==> config.mk <==
export PLATFORM = ihp-sg13g2
export DESIGN_NAME = ram_copy_engine
export DESIGN_NICKNAME = d
export VERILOG_FILES = /design/src/rtl/ram_copy_pkg.sv /design/src/rtl/ram_copy_ptr.sv /design/src/rtl/ram_copy_engine.sv
export SDC_FILE = /design/constraint.sdc
export NUM_CORES = 1
export LEC_CHECK = 0
export ABC_AREA = 0
export BUFFER_PORTS_ARGS = -buffer_cell sg13g2_buf_2
export CORE_AREA = 35 35 160 163
export DETAILED_ROUTE_END_ITERATION = 8
export DIE_AREA = 0 0 195 198
export PLACE_DENSITY_LB_ADDON = 0.15
export SLEW_MARGIN = 20
export SYNTH_ARGS = -nofsm -noshare
export SYNTH_HDL_FRONTEND = slang
export SYNTH_HIERARCHICAL = 1
export SYNTH_SLANG_ARGS = --single-unit
==> constraint.sdc <==
create_clock -name CLK -period 3.65 [get_ports CLK]
set_input_delay 0.5475 -clock CLK [delete_from_list [all_inputs] [get_ports CLK]]
set_output_delay 0.5475 -clock CLK [all_outputs]
set_load 0.02 [all_outputs]
==> src/rtl/ram_copy_pkg.sv <==
// Shared types and defaults for the RAM block-copy engine.
package ram_copy_pkg;
  localparam int unsigned DEF_ADDR_W = 14;
  localparam int unsigned DEF_DATA_W = 16;
  localparam logic [DEF_ADDR_W-1:0] ADDR_MASK = '1;

  typedef enum logic [1:0] {IDLE, READ, WRITE, DONE} state_e;
endpackage

==> src/rtl/ram_copy_ptr.sv <==
// Loadable address pointer that increments modulo 2**ADDR_W.
// Exposes the next-cycle value so the owner can register outputs from it.
module ram_copy_ptr
  import ram_copy_pkg::*;
#(
  parameter int unsigned ADDR_W = DEF_ADDR_W
) (
  input  logic              clk,
  input  logic              rst,
  input  logic              load,
  input  logic [ADDR_W-1:0] load_val,
  input  logic              inc,
  output logic [ADDR_W-1:0] ptr_next
);
  logic [ADDR_W-1:0] ptr_q, ptr_d;

  always_comb begin
    ptr_d = ptr_q;
    if (load)
      ptr_d = load_val;
    else if (inc)
      ptr_d = ptr_q + 1'b1;
  end

  always_ff @(posedge clk or posedge rst) begin
    if (rst)
      ptr_q <= '0;
    else
      ptr_q <= ptr_d;
  end

  assign ptr_next = ptr_d;
endmodule

==> src/rtl/ram_copy_engine.sv <==
// Word-by-word copy engine driving a Hack-style RAM port (two cycles per word).
// Define RAM_COPY_FILL_EN to add a 1 word/cycle fill mode selected by fill_mode.
module ram_copy_engine
  import ram_copy_pkg::*;
#(
  parameter int unsigned ADDR_W = DEF_ADDR_W,
  parameter int unsigned DATA_W = DEF_DATA_W
) (
  input  logic              CLK,
  input  logic              reset,
  input  logic              start,
  input  logic [ADDR_W-1:0] src,
  input  logic [ADDR_W-1:0] dst,
  input  logic [ADDR_W-1:0] len,
  input  logic              fill_mode,
  input  logic [DATA_W-1:0] fill_value,
  output logic              busy,
  output logic              done,
  output logic [ADDR_W-1:0] mem_address,
  output logic [DATA_W-1:0] mem_in,
  output logic              mem_load,
  input  logic [DATA_W-1:0] mem_out
);
  state_e            state_q, state_d;
  logic [ADDR_W-1:0] remaining_q, remaining_d;
  logic [DATA_W-1:0] data_q, data_d;
  logic              busy_q, busy_d;
  logic              done_q, done_d;
  logic [ADDR_W-1:0] addr_q, addr_d;
  logic [DATA_W-1:0] wdata_q, wdata_d;
  logic              load_q, load_d;

  logic              accept, step;
  logic [ADDR_W-1:0] src_next, dst_next;
  logic              fill_sel_d;
  logic [DATA_W-1:0] fill_d;

  assign accept = (state_q == IDLE) && start;
  assign step   = (state_q == WRITE);

  ram_copy_ptr #(.ADDR_W(ADDR_W)) u_src_ptr (
    .clk      (CLK),
    .rst      (reset),
    .load     (accept),
    .load_val (src),
    .inc      (step),
    .ptr_next (src_next)
  );

  ram_copy_ptr #(.ADDR_W(ADDR_W)) u_dst_ptr (
    .clk      (CLK),
    .rst      (reset),
    .load     (accept),
    .load_val (dst),
    .inc      (step),
    .ptr_next (dst_next)
  );

`ifdef RAM_COPY_FILL_EN
  logic              fill_sel_q;
  logic [DATA_W-1:0] fill_q;

  always_comb begin
    fill_sel_d = fill_sel_q;
    fill_d     = fill_q;
    if (accept) begin
      fill_sel_d = fill_mode;
      fill_d     = fill_value;
    end
  end

  always_ff @(posedge CLK or posedge reset) begin
    if (reset) begin
      fill_sel_q <= 1'b0;
      fill_q     <= '0;
    end else begin
      fill_sel_q <= fill_sel_d;
      fill_q     <= fill_d;
    end
  end
`else
  logic unused_fill;
  assign fill_sel_d  = 1'b0;
  assign fill_d      = '0;
  assign unused_fill = ^{fill_mode, fill_value};
`endif

  always_comb begin
    state_d     = state_q;
    remaining_d = remaining_q;
    data_d      = data_q;
    unique case (state_q)
      IDLE: begin
        if (start) begin
          remaining_d = len;
          if (len == '0)
            state_d = DONE;
          else if (fill_sel_d)
            state_d = WRITE;
          else
            state_d = READ;
        end
      end
      READ: begin
        data_d  = mem_out;
        state_d = WRITE;
      end
      WRITE: begin
        remaining_d = remaining_q - 1'b1;
        if (remaining_q == ADDR_W'(1))
          state_d = DONE;
        else if (fill_sel_d)
          state_d = WRITE;
        else
          state_d = READ;
      end
      DONE: state_d = IDLE;
      default: state_d = IDLE;
    endcase

    // Outputs are registered, so they are decoded from the next state and next pointers.
    busy_d  = (state_d == READ) || (state_d == WRITE);
    done_d  = (state_d == DONE);
    load_d  = (state_d == WRITE);
    addr_d  = '0;
    wdata_d = '0;
    if (state_d == READ) begin
      addr_d = src_next;
    end else if (state_d == WRITE) begin
      addr_d  = dst_next;
      wdata_d = fill_sel_d ? fill_d : data_d;
    end
  end

  always_ff @(posedge CLK or posedge reset) begin
    if (reset) begin
      state_q     <= IDLE;
      remaining_q <= '0;
      data_q      <= '0;
      busy_q      <= 1'b0;
      done_q      <= 1'b0;
      addr_q      <= '0;
      wdata_q     <= '0;
      load_q      <= 1'b0;
    end else begin
      state_q     <= state_d;
      remaining_q <= remaining_d;
      data_q      <= data_d;
      busy_q      <= busy_d;
      done_q      <= done_d;
      addr_q      <= addr_d;
      wdata_q     <= wdata_d;
      load_q      <= load_d;
    end
  end

  assign busy        = busy_q;
  assign done        = done_q;
  assign mem_address = addr_q;
  assign mem_in      = wdata_q;
  assign mem_load    = load_q;
endmodule

## Word level (Yosys, flattened, before mapping)

Cells that the tools add are included.

| storage, ports and cells | value |
|---|---|
| bits in registers | 93 |
| output and inout port bits | 33 |
| logic and storage cells | 42 |
| input port bits | 78 |

| cells by class | value |
|---|---|
| multiplexer cells | 15 |
| add/subtract/negate cells | 3 |
| eq/ne operators | 8 |
| reductions and logical operators | 6 |

Operator list:

| kind | count |
|---|---|
| $mux W14 | 7 |
| $mux W16 | 3 |
| $add A14 B1 Y14 const B | 2 |
| $pmux W14 S2 | 1 |
| $eq A14 B1 Y1 const B | 1 |
| $logic_not A14 Y1 | 1 |
| $sub A14 B1 Y14 const B | 1 |
| $eq A2 B2 Y1 const B | 4 |
| $pmux W2 S4 | 1 |
| $mux W2 | 3 |
| $eq A2 B1 Y1 const B | 2 |
| $logic_not A2 Y1 | 1 |
| $ne A2 B2 Y1 const B | 1 |
| $reduce_and A2 Y1 | 1 |
| $reduce_bool A2 Y1 | 1 |
| $logic_and A1 B1 Y1 | 1 |
| $logic_or A1 B1 Y1 | 1 |

## Logic depth before layout (Yosys ltp)

Gate-level depths: netlist of run 1.

| logic depth | value |
|---|---|
| word-level depth | 7 |
| depth in mapped cells | 11 |
| mapped depth without buffers | 8 |

## By module

Netlist of run 1, hierarchy kept.

By module, submodules not included:

| module | times used | cells an instance | seq. area each (um2) | area an instance (um2) |
|---|---|---|---|---|
| ram_copy_engine | 1 | 216 | 2400.5 | 4092.9 |
| ram_copy_ptr | 2 | 87 | 685.8 | 1380.7 |

## Least setup slack after synthesis of run 1

OpenSTA, ideal clock, no wires.

| timing path | value |
|---|---|
| path kind | input port to flip-flop |
| start | in start |
| end | reg addr_q[3], in the netlist mem_address[3] |
| data arrival time | 1.506 ns |
| setup time | 0.119 ns |
| setup slack | 2.026 ns |
| path buffers | 2 |
| cell stages on the path | 7 |
| cells stage by stage | nand2b_1 -> nor2_1 -> buf_1 -> buf_1 -> o21ai_1 -> and2_1 -> a21o_1 |

| on the way | value |
|---|---|
| elaborated cells between the ends (all ways) | 9 |

RTL lines:

| item | RTL line | RTL |
|---|---|---|
| start, declared | ram_copy_engine.sv:11 | `input logic start,` |
| $logic_and A1 B1 Y1 | ram_copy_engine.sv:38 | `assign accept = (state_q == IDLE) && start;` |
| via accept | ram_copy_engine.sv:33 | `logic accept, step;` |
| $mux W14 | ram_copy_ptr.sv:19 | `if (load)` |
| via dst_next[3] | ram_copy_engine.sv:34 | `logic [ADDR_W-1:0] src_next, dst_next;` |
| $mux W14 | ram_copy_engine.sv:129 | `end else if (state_d == WRITE) begin` |
| $mux W14 | ram_copy_engine.sv:127 | `if (state_d == READ) begin` |
| via addr_d[3] | ram_copy_engine.sv:29 | `logic [ADDR_W-1:0] addr_q, addr_d;` |
| end signal, assigned | ram_copy_engine.sv:151 | `addr_q <= addr_d;` |
| end, declared | ram_copy_engine.sv:29 |  |

The timed path passes the listed nets, and every way through them passes these cells.
A chain may end at the register's enable or synchronous reset.

## Worst setup path after layout of run 1

| timing path | value |
|---|---|
| start | reg state_q[1] |
| end | reg addr_q[10], in the netlist mem_address[10] |

| on the way | value |
|---|---|
| elaborated cells between the ends (all ways) | 15 |

RTL lines:

| item | RTL line | RTL |
|---|---|---|
| start, declared | ram_copy_engine.sv:24 | `state_e state_q, state_d;` |
| start signal, assigned | ram_copy_engine.sv:146 | `state_q <= state_d;` |
| $logic_not A2 Y1 | ram_copy_engine.sv:38 |  |
| $logic_and A1 B1 Y1 | ram_copy_engine.sv:38 |  |
| via accept | ram_copy_engine.sv:33 |  |
| $mux W14 | ram_copy_ptr.sv:19 |  |
| via src_next[10] | ram_copy_engine.sv:34 |  |
| $mux W14 | ram_copy_engine.sv:127 |  |
| via addr_d[10] | ram_copy_engine.sv:29 |  |

The timed path passes the listed nets, and every way through them passes these cells.

==> results of run 1 <==
[layout make-up]
type / instances / area (um2)
clock buffers: 17 / 392
clock inverters: 3 / 16.3
fillers: 900 / 7440
inverters: 23 / 127
multi-input cells: 270 / 2740
flip-flops and latches: 77 / 3770
repair buffers: 125 / 1080
[through the flow]
step	hold slack, ns	power, W	utilization (%)	cell area, um2	std cells
3_3_place_gp	0.292	0.00254	49.6	7720	495
5_1_grt	0.316	0.00326	52.2	8120	515
2_1_floorplan	0.275	0.00229	-	6850	390
3_5_place_dp	0.292	0.00256	49.6	7720	495
4_1_cts	0.303	0.00312	52.2	8120	515
6_report	0.303	0.00309	52.2	8120	515
[placed cells by master, fill, tap and decap left out, drive strengths merged]
master  netlist  final
o21ai        48     48
xor2          4      4
nand4         7      7
nor2         22     22
a221oi        1      1
a21o         18     18
nand2b        9      9
buf          20    142
and3          1      1
nor2b         5      5
a21oi         4      4
xnor2        22     22
inv          23     26
a22oi        12     12
and2         32     32
nor4         12     12
or3           2      2
or2           2      2
mux2          1      1
nand2        34     34
or4           4      4
nor3         17     17
nand3        12     12
dfrbpq       77     77
and4          1      1
[kinds of logic after synthesis]
family                 after synthesis
AO/OA/AOI/OAI                       83
XOR/XNOR                            26
buffers and inverters               43
flip-flops                          77
multiplexers                         1
AND/OR/NAND/NOR                    160
[worst paths after layout]
path	start	to	slack, ns	cells after the start
max in group asynchronous	reset	mem_in[9]	2.31	5
min	remaining_q[9]	remaining_q[9]	0.30	2
min reg2reg	remaining_q[9]	remaining_q[9]	0.30	2
max reg2reg	state_q[1]	mem_address[10]	1.60	11
max	state_q[1]	mem_address[10]	1.60	11
min in group asynchronous	reset	u_dst_ptr/ptr_q[9]	0.59	2
[layer usage]
| metal | share of wire (%) | vias to the layer above | track usage [%] |
|---|---|---|---|
| Metal5 | 0 | - | 0 |
| Metal4 | 1.1 | 0 | 0.0674 |
| Metal3 | 44 | 51 | 8.44 |
| Metal2 | 55 | 1405 | 13.0 |
| Metal1 | - | 1640 | - |
[where the power goes]
part	total, W	switching, W	internal (W)
sequential	0.00174	0.000142	0.00160
combinational	0.000794	0.000454	0.000340
clock	0.000552	0.000219	0.000332
[flip-flops by register name (all words and copies together), names as in the netlist]
name / count
u_dst_ptr/ptr_q: 14
remaining_q: 14
mem_in: 16
done: 1
u_src_ptr/ptr_q: 14
state_q: 2
mem_load: 1
mem_address: 14
busy: 1
[synth_stat cells (all sizes together) (5+ instances only)]
cell type,n
a21o,18
a22oi,12
and2,32
buf,20
dfrbpq,77
inv,23
nand2,34
nand2b,9
nand3,12
nand4,7
nor2,22
nor2b,5
nor3,17
nor4,12
o21ai,48
xnor2,22
[critical path: cells and delay by family, from the launching register on]
kind	cells	cell delay [ns]
flops	1	0.21
buf+inv	6	1.06
simple gates	3	0.49
compound gates	2	0.19
==> results.cfg, run 1 <==
[clocking]
clk_latency_ns = 0.33
cts_tree = done
path_clk_slew_ns = 0.03
clock-sinks = 77
cts_buffer_depth = 2
cts_resized = 0
postCtsSetupRepairBufs = 0
numCtsBuffers = 17
cts_max_level = 4
hold_buffers = 0
cts-root-buf = buf_4

[global_routing]
grt_max_degree = 17
antenna_found_initial = 0
grt_pass1_vias = 3183
grt_overflow = 0
grt_pass1_wl_um = 22800
grt_usage_pct = 5.26

[timing]
slew_headroom_pct = 76.0
setup_slack_ns = 1.60
fin_crit_sh_pct = 56.3
fanout_violations = 1
slew_violations = 0
finalHoldViolCount = 0
skew_ns = 0.00328
tightest_slew_ns = 0.602
setup_viol = 0
finalCriticalPeriod_ns = 2.05
fmax_ghz = 0.487
setup-tns-final_ns = 0
rsz0062_at_grt = false

[floorplan]
initial_core_util_pct = 44.0
core-area_mm2 = 0.0156
die_h_um = 198
dieArea_mm2 = 0.0386
fp.dieW_um = 195
pin_count = 111
tap_cells = 0
num_rows = 33

[critical_path]
worstSetupEndpointType = flop
startpoint_type = flop
critPathKind = reg -> reg
crit_path_cell_trace = buf_1 > buf_1 > nand2b_1 > nor2_1 > buf_1 > buf_1 > buf_1 > buf_1 > nand2_1 > o21ai_1 > a21o_1
cp.arrival_ns = 2.27
slowest_delay_ns = 0.23
worst_path_max_delay_cell = nor2_1
path_max_fanout = 8
crit_required_ns = 3.86
path_common_cell = buf_1

[synth]
yosys_warnings = 5
synth_comb_area_leader = simple AND/OR/NAND/NOR gates
synth_fp_nets = 468
synth_ff_type = dfrbpq_1
avgSynthCellArea_um2 = 17.6
synth-simple-area-share_pct = 21.9
synth_top_cell_area_share_pct = 55.0
synth_compound_area_share_pct = 12.3
syn_inst = 390
ys_seq_area_share_pct = 55.0
yosysTopAreaCell = dfrbpq_1
synth-xor-area-share_pct = 5.51
synth_cell_types = 32
syn_area_mm2 = 0.00685
synthMuxAreaShare_pct = 0.265
synth_seq_cells = 77
synthTopCellsByArea = dfrbpq_1 (55%), o21ai_1 (6.4%), xnor2_1 (4.7%), and2_1 (4.2%), nand2_1 (3.6%)

[drt]
wire_per_inst_um = 29.4
metal3_length_um = 6670
dr_wl_metal4_um = 169
routed_via_density = 6.01
drtIter0Drc = 118
post-route-drc-count = 0
drt_first_pass_iters = 4
ant_nets = 0
wl_metal2_um = 8300
vias = 3096
wl_um = 15100

[placement]
routabilityCongestion = 0.538
port_buffers = 93
dp_slack_ns = 1.47
dp_hpwl_um = 12400

[status]
status = complete, but fails checks
violations = fanout limit

[final_layout]
antennaDiodeCount = 0
final_nets = 592
synthToLayoutAreaGrowth_pct = 18.5
drive_above_1_share_pct = 23.3

[power]
ir_worst_vdd_v = 0.00798
powerDensity_mw_per_mm2 = 380
p_leak_nw = 508

[hold_path]
min_path_type = reg -> reg

[run]
maxCapViolations = 0
(Power assumes the default switching activity.)
==> inputs of run 2 (changes only) <==
clock period = 1.79 ns   (was 3.65 ns; I/O delays follow)
==> results.cfg, run 2 (synthesized netlist as in run 1, its figures left out) <==
[status]
status = complete, but fails checks
violations = fanout limit

[drt]
wire_per_inst_um = 29.6
vias = 3150
drt_first_pass_iters = 4
metal3_length_um = 6720
drtIter0Drc = 154
wl_um = 15600
routed_via_density = 5.99
post-route-drc-count = 0
ant_nets = 0
wl_metal2_um = 8450
dr_wl_metal4_um = 382

[run]
maxCapViolations = 0

[floorplan]
die_h_um = 198
initial_core_util_pct = 44.0
core-area_mm2 = 0.0156
pin_count = 111
tap_cells = 0
num_rows = 33
fp.dieW_um = 195
dieArea_mm2 = 0.0386

[critical_path]
crit_path_cell_trace = nand2b_1 > inv_2 > nand4_1 > buf_1 > buf_1 > nor3_1 > xnor2_1 > o21ai_1 > and2_1 > a21o_1
startpoint_type = flop
worstSetupEndpointType = flop
worst_path_max_delay_cell = dfrbpq_1
slowest_delay_ns = 0.24
path_max_fanout = 6
crit_buf_inv = 3
path_delay_family = simple AND/OR/NAND/NOR gates
path_common_cell = buf_1
crit_required_ns = 2.00
critPathKind = reg -> reg
cp.arrival_ns = 1.72

[timing]
tightest_slew_ns = 0.452
finalHoldViolCount = 0
finalCriticalPeriod_ns = 1.51
fanout_violations = 1
setup_viol = 0
skew_ns = 0.00320
rsz0062_at_grt = false
fmax_ghz = 0.662
slew_violations = 0
hold_slack_ns = 0.0863
slew_headroom_pct = 82.0
fin_crit_sh_pct = 84.4
setup-tns-final_ns = 0

[global_routing]
grt_overflow = 0
grt_max_degree = 17
grt_pass1_vias = 3282
grt_usage_pct = 5.33
grt_pass1_wl_um = 23100
antenna_found_initial = 0

[clocking]
cts-root-buf = buf_4
cts_max_level = 4
path_clk_slew_ns = 0.03
clk_latency_ns = 0.33
hold_buffers = 0
numCtsBuffers = 17
cts_tree = done
cts_resized = 0
postCtsSetupRepairBufs = 0
cts_buffer_depth = 2
clock-sinks = 77

[placement]
port_buffers = 93
dpl_cell_area_mm2 = 0.00789
routabilityCongestion = 0.540
dp_hpwl_um = 12900
dp_cells = 506

[power]
powerDensity_mw_per_mm2 = 770
ir_worst_vdd_v = 0.0120
p_leak_nw = 498

[hold_path]
min_path_type = in -> reg

[final_layout]
drive_above_1_share_pct = 24.1
final_cell_mix = buf_2 (94), dfrbpq_1 (77), o21ai_1 (48), buf_1 (35), nand2_1 (34)
final_nets = 603
fin_cells = 526
largest_reg_flops = 16
antennaDiodeCount = 0
synthToLayoutAreaGrowth_pct = 21.1
multi_input_area_mm2 = 0.00274
seq_area_mm2 = 0.00377
layout_commonest_cell = buf_2
n_fill_cell = 901
utilization_pct = 53.3
fin_area_mm2 = 0.00830
## run 2: changes by cell type in the layout (fill, tap and decap cells not counted), sizes merged
cell  change
buf      +11
## run 2: routing by layer
| layer | global-route usage (%) | part of all wire (%) |
|---|---|---|
| Metal4 | 0 | 2.5 |
| Metal3 | 8.28 | 43 |
| Metal2 | 13.6 | 54 |
| Metal5 | 0 | 0 |
## run 2: report_power, final
group	switching, W	internal, W
logic	0.000950	0.000765
clock network	0.000448	0.000677
registers	0.000290	0.00327
total	0.00169	0.00471
## run 2: final cells by class
cell class,count,share of cell area [%]
multi-input cells,270,33.0
flip-flops and latches,77,45.4
clock buffers,17,4.72
inverters,23,1.53
clock inverters,3,0.197
repair buffers,136,15.1
## run 2: final timing paths
kind	cells past startpoint	startpoint	slack (ns)	endpoint
hold reg to reg	2	remaining_q[9]	0.31	remaining_q[9]
hold / removal	2	mem_out[15]	0.09	mem_in[15]
setup / recovery	10	state_q[1]	0.28	mem_address[7]
min in group asynchronous	2	reset	0.30	u_src_ptr/ptr_q[4]
max in group asynchronous	4	reset	0.97	mem_in[9]
setup reg to reg	10	state_q[1]	0.28	mem_address[7]
## run 2: stage by stage
step,total power [W],setup WS [ns]
global route,0.00676,0.0789
CTS,0.00646,0.265
finish,0.00640,0.279
floorplan,0.00468,0.306
detailed placement,0.00532,0.237
global placement,0.00527,0.268
## run 2: worst reg2reg max path, delay by kind of cell, from the launching register on
family	cells	stage delay, ns
buffers and inverters	3	0.36
AO/OA/AOI/OAI	2	0.21
XOR/XNOR	1	0.10
flip-flops	1	0.24
AND/OR/NAND/NOR	4	0.49
==> inputs of run 3 (changes only) <==
clock period = 1.55 ns   (was 1.79 ns; I/O delays follow)
==> results.cfg, run 3 (synthesized netlist as in run 1, its figures left out) <==
[floorplan]
num_rows = 33
fp.dieW_um = 195
pin_count = 111
initial_core_util_pct = 44.0
core-area_mm2 = 0.0156
tap_cells = 0
dieArea_mm2 = 0.0386
die_h_um = 198

[timing]
hold_slack_ns = 0.0439
slew_violations = 0
setup-tns-final_ns = 0
setup_viol = 0
rsz0062_at_grt = false
skew_ns = 0.00826
slew_headroom_pct = 86.4
tightest_slew_ns = 0.341
fmax_ghz = 0.700
fin_crit_sh_pct = 92.1
fanout_violations = 1
finalCriticalPeriod_ns = 1.43
finalHoldViolCount = 0

[drt]
routed_via_density = 5.90
wire_per_inst_um = 29.3
wl_um = 15600
post-route-drc-count = 0
ant_nets = 0
drt_first_pass_iters = 4
drtIter0Drc = 123
vias = 3135

[global_routing]
grt_use_metal3_pct = 8.53
grt_max_degree = 17
grt-busiest-layer = Metal2
grt_use_metal2_pct = 13.1
grt_pass1_wl_um = 23100
metal4_usage_pct = 0.146
grt_usage_pct = 5.32
antenna_found_initial = 0
grt_pass1_vias = 3337
grt_overflow = 0

[clocking]
clock-sinks = 77
path_clk_slew_ns = 0.04
numCtsBuffers = 17
clk_latency_ns = 0.34
cts_buffer_depth = 2
postCtsSetupRepairBufs = 0
cts-root-buf = buf_4
cts_max_level = 4
hold_buffers = 0
cts_resized = 0
cts_tree = done

[final_layout]
drive_above_1_share_pct = 24.5
n_fill_cell = 899
seq_area_mm2 = 0.00377
multi_input_area_mm2 = 0.00274
final_nets = 608
layout_commonest_cell = buf_2
final_cell_mix = buf_2 (101), dfrbpq_1 (77), o21ai_1 (48), buf_1 (37), nand2_1 (34)
antennaDiodeCount = 0
largest_reg_flops = 16
synthToLayoutAreaGrowth_pct = 20.9

[critical_path]
worstSetupEndpointType = flop
slowest_delay_ns = 0.22
r2r_end = mem_address[12]
worst_path_max_delay_cell = nor4_2
rr_startpoint = state_q[0]
cp.arrival_ns = 1.65
crit_required_ns = 1.77
ff2ff_setup_slack_ns = 0.12
reg2reg_depth = 9
crit_path_cell_trace = nand2b_1 > inv_2 > nand4_1 > buf_2 > nor4_2 > xnor2_1 > o21ai_1 > and2_1 > a21o_1
startpoint_type = flop
critPathKind = reg -> reg
path_max_fanout = 7

[placement]
dp_hpwl_um = 12800
routabilityCongestion = 0.537
port_buffers = 93

[status]
status = complete, but fails checks
violations = fanout limit

[power]
p_leak_nw = 497
powerDensity_mw_per_mm2 = 889
ir_worst_vdd_v = 0.0192

[hold_path]
hold_end = mem_in[11]
min_from = mem_out[11]
min_path_cells = 2
min_path_type = in -> reg

[run]
maxCapViolations = 0
[run 3: how the worst max path moves through the flow]
stage,startpoint,to,cells after the start
6_report,state_q[0],mem_address[12],9
5_1_grt,state_q[0],mem_address[5],10
4_1_cts,state_q[0],mem_address[5],10
3_5_place_dp,state_q[0],mem_address[5],10
3_3_place_gp,state_q[0],mem_address[12],9
2_1_floorplan,state_q[0],mem_address[12],11
[run 3: layout make-up]
| class | count | area share (%) |
|---|---|---|
| Clock buffer | 17 | 4.73 |
| Multi-Input combinational cell | 270 | 33.1 |
| Sequential cell | 77 | 45.5 |
| Inverter | 23 | 1.53 |
| Clock inverter | 3 | 0.197 |
| Timing Repair Buffer | 141 | 14.9 |
[run 3: worst max-delay path: cells and delay by family (launching register included)]
kind            cells  cell delay (ns)
simple gates        4             0.56
compound gates      2             0.19
flops               1             0.20
buf+inv             2             0.22
xor+xnor            1             0.14
[run 3: power breakdown]
| group | internal, W | switching [W] |
|---|---|---|
| clock network | 0.000783 | 0.000516 |
| registers | 0.00377 | 0.000331 |
| logic | 0.000858 | 0.00111 |
| total | 0.00541 | 0.00195 |
[run 3: metrics by stage]
step,area [um2],power [W],instances,setup WS (ns),utilization (%)
global placement,7880,0.00605,511,0.137,50.6
detailed placement,7880,0.00612,511,0.131,50.6
CTS,8280,0.00743,531,0.111,53.2
finish,8280,0.00737,531,0.122,53.2
global route,8280,0.00776,531,0.000354,53.2
floorplan,6850,0.00540,390,0.0660,-
[run 3: per-layer routing]
layer   routed length [um]  part of all wire, %  vias to the layer above
Metal5                   7                0.045                        -
Metal1                   -                    -                     1675
Metal2                8400                   54                     1407
Metal4                 356                  2.3                        2
Metal3                6800                   44                       51
